==> config.mk <==
export PLATFORM = ihp-sg13g2
export DESIGN_NAME = button_conditioner
export DESIGN_NICKNAME = d
export VERILOG_FILES = /design/src/rtl/button_conditioner.sv
export SDC_FILE = /design/constraint.sdc
export NUM_CORES = 1
export LEC_CHECK = 0
export BUFFER_PORTS_ARGS = -buffer_cell sg13g2_buf_1
export CORE_MARGIN = 25
export CORE_UTILIZATION = 25
export DETAILED_ROUTE_END_ITERATION = 10
export GPL_TIMING_DRIVEN = 1
export HOLD_SLACK_MARGIN = 0.12
export REMOVE_ABC_BUFFERS = 1
export SYNTH_ARGS = -nofsm -noshare
export SYNTH_HDL_FRONTEND = slang
export SYNTH_SLANG_ARGS = --single-unit
==> constraint.sdc <==
create_clock -name clk -period 2.05 [get_ports clk]
set_clock_uncertainty 0.05 [all_clocks]
set_input_delay 0.205 -clock clk [delete_from_list [all_inputs] [get_ports clk]]
set_output_delay 0.205 -clock clk [all_outputs]
set_load 0.005 [all_outputs]
==> src/rtl/button_conditioner.sv <==
// -----------------------------------------------------------------------------
// button_conditioner
//
// Front end for the bike-light controller's three user buttons. Each raw,
// asynchronous, bouncy button is synchronized (two flops), debounced, and
// turned into a single-cycle press pulse for the light FSM. faster/slower
// additionally auto-repeat while held. A faster+slower chord is a conflict:
// both of those outputs stay low while the chord lasts.
//
// Parameters:
//   DEBOUNCE_CYCLES  consecutive disagreeing cycles before a level flips (>=2)
//   REPEAT_DELAY     cycles after the initial pulse before the first repeat (>=2)
//   REPEAT_PERIOD    cycles between later repeat pulses (>=2)
//   REPEAT_EN        1 = auto-repeat on faster/slower, 0 = one pulse per press
//
// Ports:
//   clk         system clock, rising edge
//   reset       asynchronous reset, active low
//   raw_next    raw next button (async, active high)
//   raw_faster  raw faster button (async, active high)
//   raw_slower  raw slower button (async, active high)
//   next        one-cycle press pulse
//   faster      one-cycle press / repeat pulse
//   slower      one-cycle press / repeat pulse
//   btn_level   debounced levels {slower, faster, next}
// -----------------------------------------------------------------------------
module button_conditioner #(
   parameter int DEBOUNCE_CYCLES = 16,
   parameter int REPEAT_DELAY    = 64,
   parameter int REPEAT_PERIOD   = 32,
   parameter int REPEAT_EN       = 1
) (
   input  logic       clk,
   input  logic       reset,
   input  logic       raw_next,
   input  logic       raw_faster,
   input  logic       raw_slower,
   output logic       next,
   output logic       faster,
   output logic       slower,
   output logic [2:0] btn_level
);

   localparam int MAX_DR   = (DEBOUNCE_CYCLES > REPEAT_DELAY) ? DEBOUNCE_CYCLES : REPEAT_DELAY;
   localparam int MAX_TERM = (MAX_DR > REPEAT_PERIOD) ? MAX_DR : REPEAT_PERIOD;
   localparam int CNT_W    = $clog2(MAX_TERM + 1);

   // Counters are compared against terminal-1: the edge on which the count
   // "would reach" the terminal value is the edge that acts and clears.
   localparam logic [CNT_W-1:0] DB_LAST     = CNT_W'(DEBOUNCE_CYCLES - 1);
   localparam logic [CNT_W-1:0] DELAY_LAST  = CNT_W'(REPEAT_DELAY - 1);
   localparam logic [CNT_W-1:0] PERIOD_LAST = CNT_W'(REPEAT_PERIOD - 1);

   typedef enum logic [1:0] {
      IDLE   = 2'd0,
      HOLD   = 2'd1,
      REPEAT = 2'd2
   } rep_state_t;

   // Bit order everywhere: [0]=next, [1]=faster, [2]=slower.
   logic [2:0]       raw;
   logic [2:0]       sync_p0;
   logic [2:0]       sync_p1;
   logic [2:0]       level;
   logic [2:0]       level_nxt;
   logic [CNT_W-1:0] db_cnt     [3];
   logic [CNT_W-1:0] db_cnt_nxt [3];

   // Repeat channels: [0]=faster, [1]=slower.
   rep_state_t       rep_state     [2];
   rep_state_t       rep_state_nxt [2];
   logic [CNT_W-1:0] hold_cnt      [2];
   logic [CNT_W-1:0] hold_cnt_nxt  [2];
   logic [1:0]       rep_pulse;

   logic             chord;
   logic             chord_nxt;
   logic             next_rise;

   assign raw = {raw_slower, raw_faster, raw_next};

   // ---- stage p0/p1: two-flop synchronizer -----------------------------------
   always_ff @(posedge clk or negedge reset) begin
      if (!reset) begin
         sync_p0 <= '0;
         sync_p1 <= '0;
      end else begin
         sync_p0 <= raw;
         sync_p1 <= sync_p0;
      end
   end

   // ---- debounce: level follows sync_p1 after a full run of disagreement ----
   always_comb begin
      for (int b = 0; b < 3; b++) begin
         level_nxt[b]  = level[b];
         db_cnt_nxt[b] = '0;
         if (sync_p1[b] != level[b]) begin
            if (db_cnt[b] == DB_LAST) begin
               level_nxt[b] = ~level[b];
            end else begin
               db_cnt_nxt[b] = db_cnt[b] + CNT_W'(1);
            end
         end
      end
   end

   always_ff @(posedge clk or negedge reset) begin
      if (!reset) begin
         level <= '0;
         for (int b = 0; b < 3; b++) begin
            db_cnt[b] <= '0;
         end
      end else begin
         level <= level_nxt;
         for (int b = 0; b < 3; b++) begin
            db_cnt[b] <= db_cnt_nxt[b];
         end
      end
   end

   assign btn_level = level;

   // Pulses react to the level the debouncer is about to take, so the pulse
   // register loads on the same edge the level flips.
   assign next_rise = level_nxt[0] & ~level[0];
   assign chord_nxt = level_nxt[1] & level_nxt[2];

   // ---- repeat FSMs for faster/slower ---------------------------------------
   always_comb begin
      for (int i = 0; i < 2; i++) begin
         rep_state_nxt[i] = rep_state[i];
         hold_cnt_nxt[i]  = '0;
         rep_pulse[i]     = 1'b0;
         if (!level_nxt[i+1]) begin
            // Release (or never pressed): drop back quietly.
            rep_state_nxt[i] = IDLE;
         end else if (chord_nxt) begin
            // Chord: park both channels in HOLD with timing frozen at zero,
            // including the rise that creates the chord.
            rep_state_nxt[i] = HOLD;
         end else begin
            unique case (rep_state[i])
               IDLE: begin
                  // Only reachable with level_nxt high on a rise.
                  rep_state_nxt[i] = HOLD;
                  rep_pulse[i]     = 1'b1;
               end
               HOLD: begin
                  if (chord) begin
                     // First edge after the chord ends: restart timing, no pulse.
                     hold_cnt_nxt[i] = '0;
                  end else if (REPEAT_EN != 0) begin
                     if (hold_cnt[i] == DELAY_LAST) begin
                        rep_pulse[i]     = 1'b1;
                        rep_state_nxt[i] = REPEAT;
                     end else begin
                        hold_cnt_nxt[i] = hold_cnt[i] + CNT_W'(1);
                     end
                  end
               end
               REPEAT: begin
                  if (hold_cnt[i] == PERIOD_LAST) begin
                     rep_pulse[i] = 1'b1;
                  end else begin
                     hold_cnt_nxt[i] = hold_cnt[i] + CNT_W'(1);
                  end
               end
               default: begin
                  rep_state_nxt[i] = IDLE;
               end
            endcase
         end
      end
   end

   always_ff @(posedge clk or negedge reset) begin
      if (!reset) begin
         chord <= 1'b0;
         for (int i = 0; i < 2; i++) begin
            rep_state[i] <= IDLE;
            hold_cnt[i]  <= '0;
         end
      end else begin
         chord <= chord_nxt;
         for (int i = 0; i < 2; i++) begin
            rep_state[i] <= rep_state_nxt[i];
            hold_cnt[i]  <= hold_cnt_nxt[i];
         end
      end
   end

   // ---- output pulse registers ----------------------------------------------
   always_ff @(posedge clk or negedge reset) begin
      if (!reset) begin
         next   <= 1'b0;
         faster <= 1'b0;
         slower <= 1'b0;
      end else begin
         next   <= next_rise;
         faster <= rep_pulse[0];
         slower <= rep_pulse[1];
      end
   end

endmodule

Word-level counts from Yosys, hierarchy flattened
Cells that the tools add are included.
Word-level totals
  bits in registers: 52
  output and inout port bits: 6
  word-level logic and storage cells: 94
Operators by class
  $add $sub $neg: 5
  equality and inequality tests: 20
  multiplexer cells: 46
  bitwise logic cells: 5
  reduce and logical (&&, ||, !) cells: 4
Operators by type and width (number)
  $mux W7: 16
  $add A7 B1 Y7 const B: 5
  $pmux W7 S2: 2
  $eq A7 B4 Y1 const B: 3
  $mux W1: 16
  $mux W2: 8
  $ne A4 B4 Y1 const B: 4
  $eq A7 B5 Y1 const B: 2
  $eq A7 B6 Y1 const B: 2
  $pmux W2 S3: 2
  $ne A3 B3 Y1 const B: 2
  $pmux W1 S3: 2
  $reduce_and A3 Y1: 2
  $eq A2 B1 Y1 const B: 2
  $eq A2 B2 Y1 const B: 2
  $logic_not A2 Y1: 2
  $ne A1 B1 Y1: 3
  $not A1 Y1: 3
  $and A1 B1 Y1: 2

Longest topological paths before layout
Gate-level depths: netlist of run 1.
  word-level depth: 6
  depth in mapped cells: 5
  depth with buffers taken out: 5

Least setup slack after synthesis of run 1
OpenSTA, ideal clock, no wires.
  path type: reg2reg
  start: register db_cnt[0] (netlist name)
  end: register hold_cnt[12] (netlist name)
  setup time: 0.140 ns
  data arrival time: 0.898 ns
  path slack: 0.963 ns
  cell stages (with the launch flop): 5
  clock period less this slack: 1.087 ns
  cell sequence: dfrbpq_1 -> nand4_1 -> o21ai_1 -> nand3_1 -> a221oi_1
RTL lines
  from (decl): line 66  | logic [CNT_W-1:0] db_cnt [3];
  from (signal, indexed assignment): line 117  | db_cnt[b] <= db_cnt_nxt[b];
  to (signal, indexed assignment): line 188  | hold_cnt[i] <= hold_cnt_nxt[i];
  to (decl): line 72  | logic [CNT_W-1:0] hold_cnt [2];

==> results of run 1 <==
-- cells by family (layout without fill, tap and decap cells) --
logic type / count (synthesis) / in the layout
xor+xnor: 26 / 26
flops: 52 / 52
compound gates: 22 / 22
simple gates: 103 / 103
buf+inv: 11 / 44
mux: 2 / 2
-- where the power goes --
group          switching (W)   total, W  internal [W]
clock network       0.000208   0.000376      0.000168
registers          0.0000125    0.00140       0.00138
logic              0.0000225  0.0000378     0.0000153
-- area by class of cell --
type	instances	area share
Sequential cell	52	0.563
Inverter	8	0.00962
Clock inverter	4	0.00481
Clock buffer	9	0.0288
Timing Repair Buffer	23	0.0429
Multi-Input combinational cell	153	0.351
-- placed cells by master, fill, tap and decap left out --
cell type      synthesis  layout
xor2_1                14      14
dfrbpq_1              52      52
or3_1                  4       4
nand3_1               13      13
nor2_1                32      32
nand2_1               11      11
buf_1                  1      20
mux2_1                 2       2
and2_2                 1       1
buf_4                  0       9
o21ai_1                3       3
a21oi_1                9       9
xnor2_1               12      12
and2_1                 5       5
dlygate4sd3_1          0       3
a21o_1                 3       3
and3_1                 3       3
inv_1                  8      12
nand4_1                5       5
or4_1                  1       1
and4_1                 6       6
a22oi_1                1       1
a221oi_1               6       6
nor3_1                18      18
nor4_1                 1       1
nor2b_1                3       3
-- metal layers --
layer | vias to the layer above | GRT usage | share of wire
Metal5 | - | 0 | 0
Metal3 | 18 | 0.0423 | 0.45
Metal1 | 860 | - | -
Metal4 | 0 | 0 | 0.012
Metal2 | 688 | 0.0601 | 0.54
-- stage by stage --
| step | hold slack [ps] | cell area [µm²] | util | setup WS [ps] | cells |
|---|---|---|---|---|---|
| after floorplan | 134 | 4180 | - | 916 | 213 |
| after global placement | 135 | 4330 | 0.269 | 664 | 233 |
| after detailed placement | 138 | 4330 | 0.269 | 688 | 233 |
| after CTS | 149 | 4530 | 0.281 | 640 | 249 |
| after global routing | 148 | 4530 | 0.281 | 439 | 249 |
| final | 146 | 4530 | 0.281 | 611 | 249 |
-- worst max-delay path by stage --
stage | from | end | slack [ps] | cells after the start
final | db_cnt[0]$_DFF_PN0_ | hold_cnt[12]$_DFF_PN0_ | 610 | 4
after global routing | db_cnt[0]$_DFF_PN0_ | hold_cnt[12]$_DFF_PN0_ | 440 | 4
after CTS | db_cnt[0]$_DFF_PN0_ | hold_cnt[12]$_DFF_PN0_ | 640 | 4
after detailed placement | db_cnt[0]$_DFF_PN0_ | hold_cnt[12]$_DFF_PN0_ | 690 | 4
after global placement | db_cnt[0]$_DFF_PN0_ | hold_cnt[12]$_DFF_PN0_ | 660 | 4
after floorplan | db_cnt[8]$_DFF_PN0_ | slower$_DFF_PN0_ | 920 | 5
-- timing repair --
item                                    CTS  global route
hold endpoints to repair                  3             0
endpoints found under the setup margin    0             0
hold buffers                              3             0
-- worst max-delay path: stages (launching register included) --
cell and delay, ps:
dfrbpq_1 240, nand4_1 240, o21ai_1 280, nand3_1 320
a221oi_1 170
-- flip-flops by register name, indices dropped and copies added (netlist names) --
name / cells
hold_cnt: 14
slower: 1
chord: 1
db_cnt: 21
faster: 1
sync_p1: 3
rep_state: 4
sync_p0: 3
next: 1
btn_level: 3
==> metrics.txt, run 1 <==
Seq/Total Area, Yosys=0.605; HP Class=reg -> reg; total core area=16100 µm²; top cell type's share of synthesized area=0.605; CTS tree=built; Final GP Congestion=0.453; post-synthesis compound-gate area fraction=0.0582; Ports=11; Metal2 Wirelength=3.06 mm; routed wl Metal3=2.51 mm; drt first pass iters=4; period utilization=0.702; initial antenna violation count=0; Worst R2R Path Depth=4; RSZ-0062 raised after global routing=false; clock root buffer master=buf_4; area leader, netlist=dfrbpq_1; GRT Residual Overflow=0; hold depth=0; post-CTS setup buffer count=0; final hold vios=0; Synth Area per Inst=19.5 µm²; status=finished, final reports clean; Critical Path RT=2080 ps; Pwr Total=0.00181 W; Synth Register Bits=52; max-fanout violation count=0; hold path start=sync_p0[2]$_DFF_PN0_; largest family of logic cells by synthesized area=simple AND/OR/NAND/NOR gates; largest net degree at the start of global routing=9; worst reg2reg setup slack=610 ps; reg2reg end=hold_cnt[12]$_DFF_PN0_; worst-margin pin slew=293 ps; crit path kind=reg -> reg; Tap Count=0; XOR/XNOR share of the synthesized area=0.0897; CP max FO=6; total CTS buffers=9; WHS Endpoint=sync_p1[2]$_DFF_PN0_; Starting Density=0.261; DP HPWL=4.14 mm; n_diodes=0; startpoint type of the worst setup path=flop; wire length per cell=22.6 µm; FMAX=695 MHz; footprint of the multi-input gates=1590 µm²; 1st-iter DRT viols=60; yosys warns=1; total of fill cells in the finished design=1085; first-pass GRT wire length=9.30 mm; vias per inst=6.29; share of cells above drive strength 1=0.0402; CP arrival=1470 ps; multiplexer share of the synthesized area=0.00862; Main synth FF type=dfrbpq_1; Worst slew margin=0.883; Detailed Route WL=5.64 mm; # clock sinks=52; Worst R2R Start=db_cnt[0]$_DFF_PN0_; Cells after Synth=216; Area Overhead vs Synth=7.63%; Die Wd=180 µm; Metal4 routed WL=65 µm; Syn Std Cell Area=4210 µm²; H-Tree Level Count=3; Longest Clk Path Bufs=2; PwrDens=400 nW/µm²; Die Ht=180 µm; simple-gate portion of the synthesized area=0.222; most common library cells after synthesis=52 x dfrbpq_1, 32 x nor2_1, 18 x nor3_1; final critical-path required period=1440 ps; Tot GR Track Use=0.0251; most numerous cell in the Yosys netlist=dfrbpq_1; most area-consuming cells after synthesis=dfrbpq_1 61%, nor2_1 5.5%, xor2_1 4.8%, xnor2_1 4.1%, nor3_1 3.9%; routed vias=1566; Routed Antenna Nets=0; Worst-path clk slew=50 ps; row cnt=33; Buffers on Ports=10; final setup TNS=0 ps; nets@finish=252; total of max-cap violations=0; Storage cell area=2550 µm²; final setup violation count=0; Residual DRC=0; leak pwr=737 nW; Clock Latency Late Sink=230 ps; final slew viol count=0; CTS-repair resized insts=0; Setup crit end kind=flop; full die area=32300 µm²; VDD IR max=3.04 mV; vias in the first global route=1612; Yosys cell types=25
No activity file was read; power rests on OpenSTA's default activity.
==> inputs of run 2 (changes only) <==
==> constraint.sdc (replaced) <==
create_clock -name clk -period 1.3 [get_ports clk]
set_clock_uncertainty 0.05 [all_clocks]
set_input_delay 0.13 -clock clk [delete_from_list [all_inputs] [get_ports clk]]
set_output_delay 0.13 -clock clk [all_outputs]
set_load 0.005 [all_outputs]
==> run 2 against run 1 <==
Against the previous run:
- fmax up 18%
- worst hold slack got worse by 17 ps
- die area is the same
- non-clock buffer count rose by 8
- first-iteration DRC count is 23% higher
- clock power rose by 61%
- largest power group unchanged
- critical path type unchanged
- sequential share of layout area is 0.84 points lower
==> metrics.txt, run 2 (synthesis gave the netlist of run 1 again) <==
Buffers on Ports=10 (unchanged); Die Wd=180 µm (unchanged); routed vias=1637 (+4.5%); vias per inst=6.37 (+1.3%); Critical Path RT=1340 ps (-740 ps); Longest Clk Path Bufs=2 (unchanged); CTS-repair resized insts=0 (unchanged); final setup TNS=0 ps (unchanged); max reg flops=21 (unchanged); 1st-iter DRT viols=74 (+23%); routed wl Metal3=2.73 mm (+8.7%); clock power share=0.211 (+0.003); Ports=11 (unchanged); max-fanout violation count=0 (unchanged); Metal2 Wirelength=3.13 mm (+2.4%); startpoint type of the worst setup path=flop; final setup violation count=0 (unchanged); HP Class=in -> async; Cells after DPL=239 (+2.6%); total core area=16100 µm² (unchanged); Tap Count=0 (unchanged); Tot GR Track Use=0.0265 (+0.00139); Starting Density=0.261 (unchanged); crit-path cells=and4_1, nand4_1, and2_2, buf_1, nor3_1; crit path kind=reg -> reg; CP max-delay cell=dfrbpq_1; RSZ-0062 raised after global routing=false; # clock sinks=52 (unchanged); nets@finish=260 (+3.2%); CTS tree=built; internal power=0.00247 W (+58%); switching part of the total=0.139 (+0.00440); vias in the first global route=1691 (+4.9%); Final GP Congestion=0.453 (about the same); Psw=0.000398 W (+64%); Metal4 routed WL=61 µm (-6.2%); wire length per cell=23.1 µm (+1.9%); share of cells above drive strength 1=0.0623 (+0.0221); Clock Latency Late Sink=230 ps (about the same); drt first pass iters=4 (unchanged); Residual DRC=0 (unchanged); top flop regs=db_cnt: 21 flops, hold_cnt: 14 flops, rep_state: 4 flops; Worst-path clk slew=50 ps (about the same); Top reg by flops=db_cnt; row cnt=33 (unchanged); CP arrival=1260 ps (-210 ps); Die Ht=180 µm (unchanged); CP max stage delay=250 ps (-70 ps); GRT Residual Overflow=0 (unchanged); largest net degree at the start of global routing=9 (unchanged); status=finished, final reports clean; total of max-cap violations=0 (unchanged); final slew viol count=0 (unchanged); n_diodes=0 (unchanged); PwrDens=625 nW/µm² (+56%); Area Overhead vs Synth=9.27%; Setup crit end kind=flop; FMAX=823 MHz (+18%); most frequent cells in the layout=52 x dfrbpq_1, 32 x nor2_1, 22 x buf_1; CP max FO=6 (unchanged); worst-margin pin slew=292 ps (-0.442 ps); total CTS buffers=9 (unchanged); initial antenna violation count=0 (unchanged); Non-Filler Instances=257 (+3.2%); DP HPWL=4.40 mm (+6.3%); first-pass GRT wire length=9.83 mm (+5.7%); final hold vios=0 (unchanged); clock root buffer master=buf_4; most common cell after layout, fill and taps aside=dfrbpq_1; VDD IR max=4.43 mV (+46%); period utilization=0.935 (+0.233); H-Tree Level Count=3 (unchanged); sequential share of power=0.767 (-0.004); final critical-path required period=1220 ps (-224 ps); leak pwr=735 nW (-0.20%); Routed Antenna Nets=0 (unchanged); Worst slew margin=0.883 (about the same); Gate power share=0.022 (about the same); full die area=32300 µm² (unchanged); Detailed Route WL=5.93 mm (+5.1%); Hold WS=129 ps (-16.9 ps)
-- run 2: timing repair --
item                                    in CTS  in global routing
setup buffers                                0                  2
endpoints found under the hold margin        3                  0
endpoints found under the setup margin       0                 18
hold buffers                                 3                  0
-- run 2: layout make-up --
type | instances | area [µm²]
clock inverter | 4 | 21.8
timing repair buffer | 31 | 263
fill | 1062 | 11500
sequential | 52 | 2550
inverter | 8 | 43.5
clock buffer | 9 | 131
multi-input combinational | 153 | 1590
-- run 2: final timing paths --
path                                   endpoint  slack [ps]                  from  depth (start not counted)
setup reg to reg               slower$_DFF_PN0_          80   db_cnt[0]$_DFF_PN0_                          5
hold reg to reg            sync_p1[1]$_DFF_PN0_         150  sync_p0[1]$_DFF_PN0_                          0
setup / recovery               slower$_DFF_PN0_          80   db_cnt[0]$_DFF_PN0_                          5
hold / removal             db_cnt[11]$_DFF_PN0_         130                 reset                          1
max in group asynchronous       chord$_DFF_PN0_         640                 reset                          3
min in group clk           sync_p1[1]$_DFF_PN0_         150  sync_p0[1]$_DFF_PN0_                          0
-- run 2: layer usage --
layer / vias to the layer above / GRT usage / part of all wire
Metal1: 875 / - / -
Metal2: 743 / 0.0629 / 0.53
Metal3: 19 / 0.0450 / 0.46
Metal4: 0 / 0 / 0.010
Metal5: - / 0 / 0
-- run 2: power by group through the flow --
| stage | logic (W) | registers (W) | clock network, W |
|---|---|---|---|
| after detailed placement | 0.0000579 | 0.00223 | 0 |
| after CTS | 0.0000636 | 0.00220 | 0.000630 |
| final | 0.0000622 | 0.00220 | 0.000606 |
| after global routing | 0.0000704 | 0.00220 | 0.000680 |
| after floorplan | 0.0000230 | 0.00223 | 0 |
| after global placement | 0.0000565 | 0.00223 | 0 |
-- run 2: stage by stage --
step	total power, W	setup WS, ps	util	cell area, µm²
global placement	0.00229	59.3	0.272	4380
finish	0.00287	84.4	0.285	4600
detailed placement	0.00229	88.6	0.272	4380
CTS	0.00290	76.1	0.284	4580
floorplan	0.00225	166	-	4180
global route	0.00295	1.03	0.285	4600
-- run 2: worst max-delay path: cells and delay by family (launching register included) --
family / cells / cell delay [ps]
flip-flops: 1 / 250
buffers and inverters: 1 / 130
AND/OR/NAND/NOR: 4 / 630
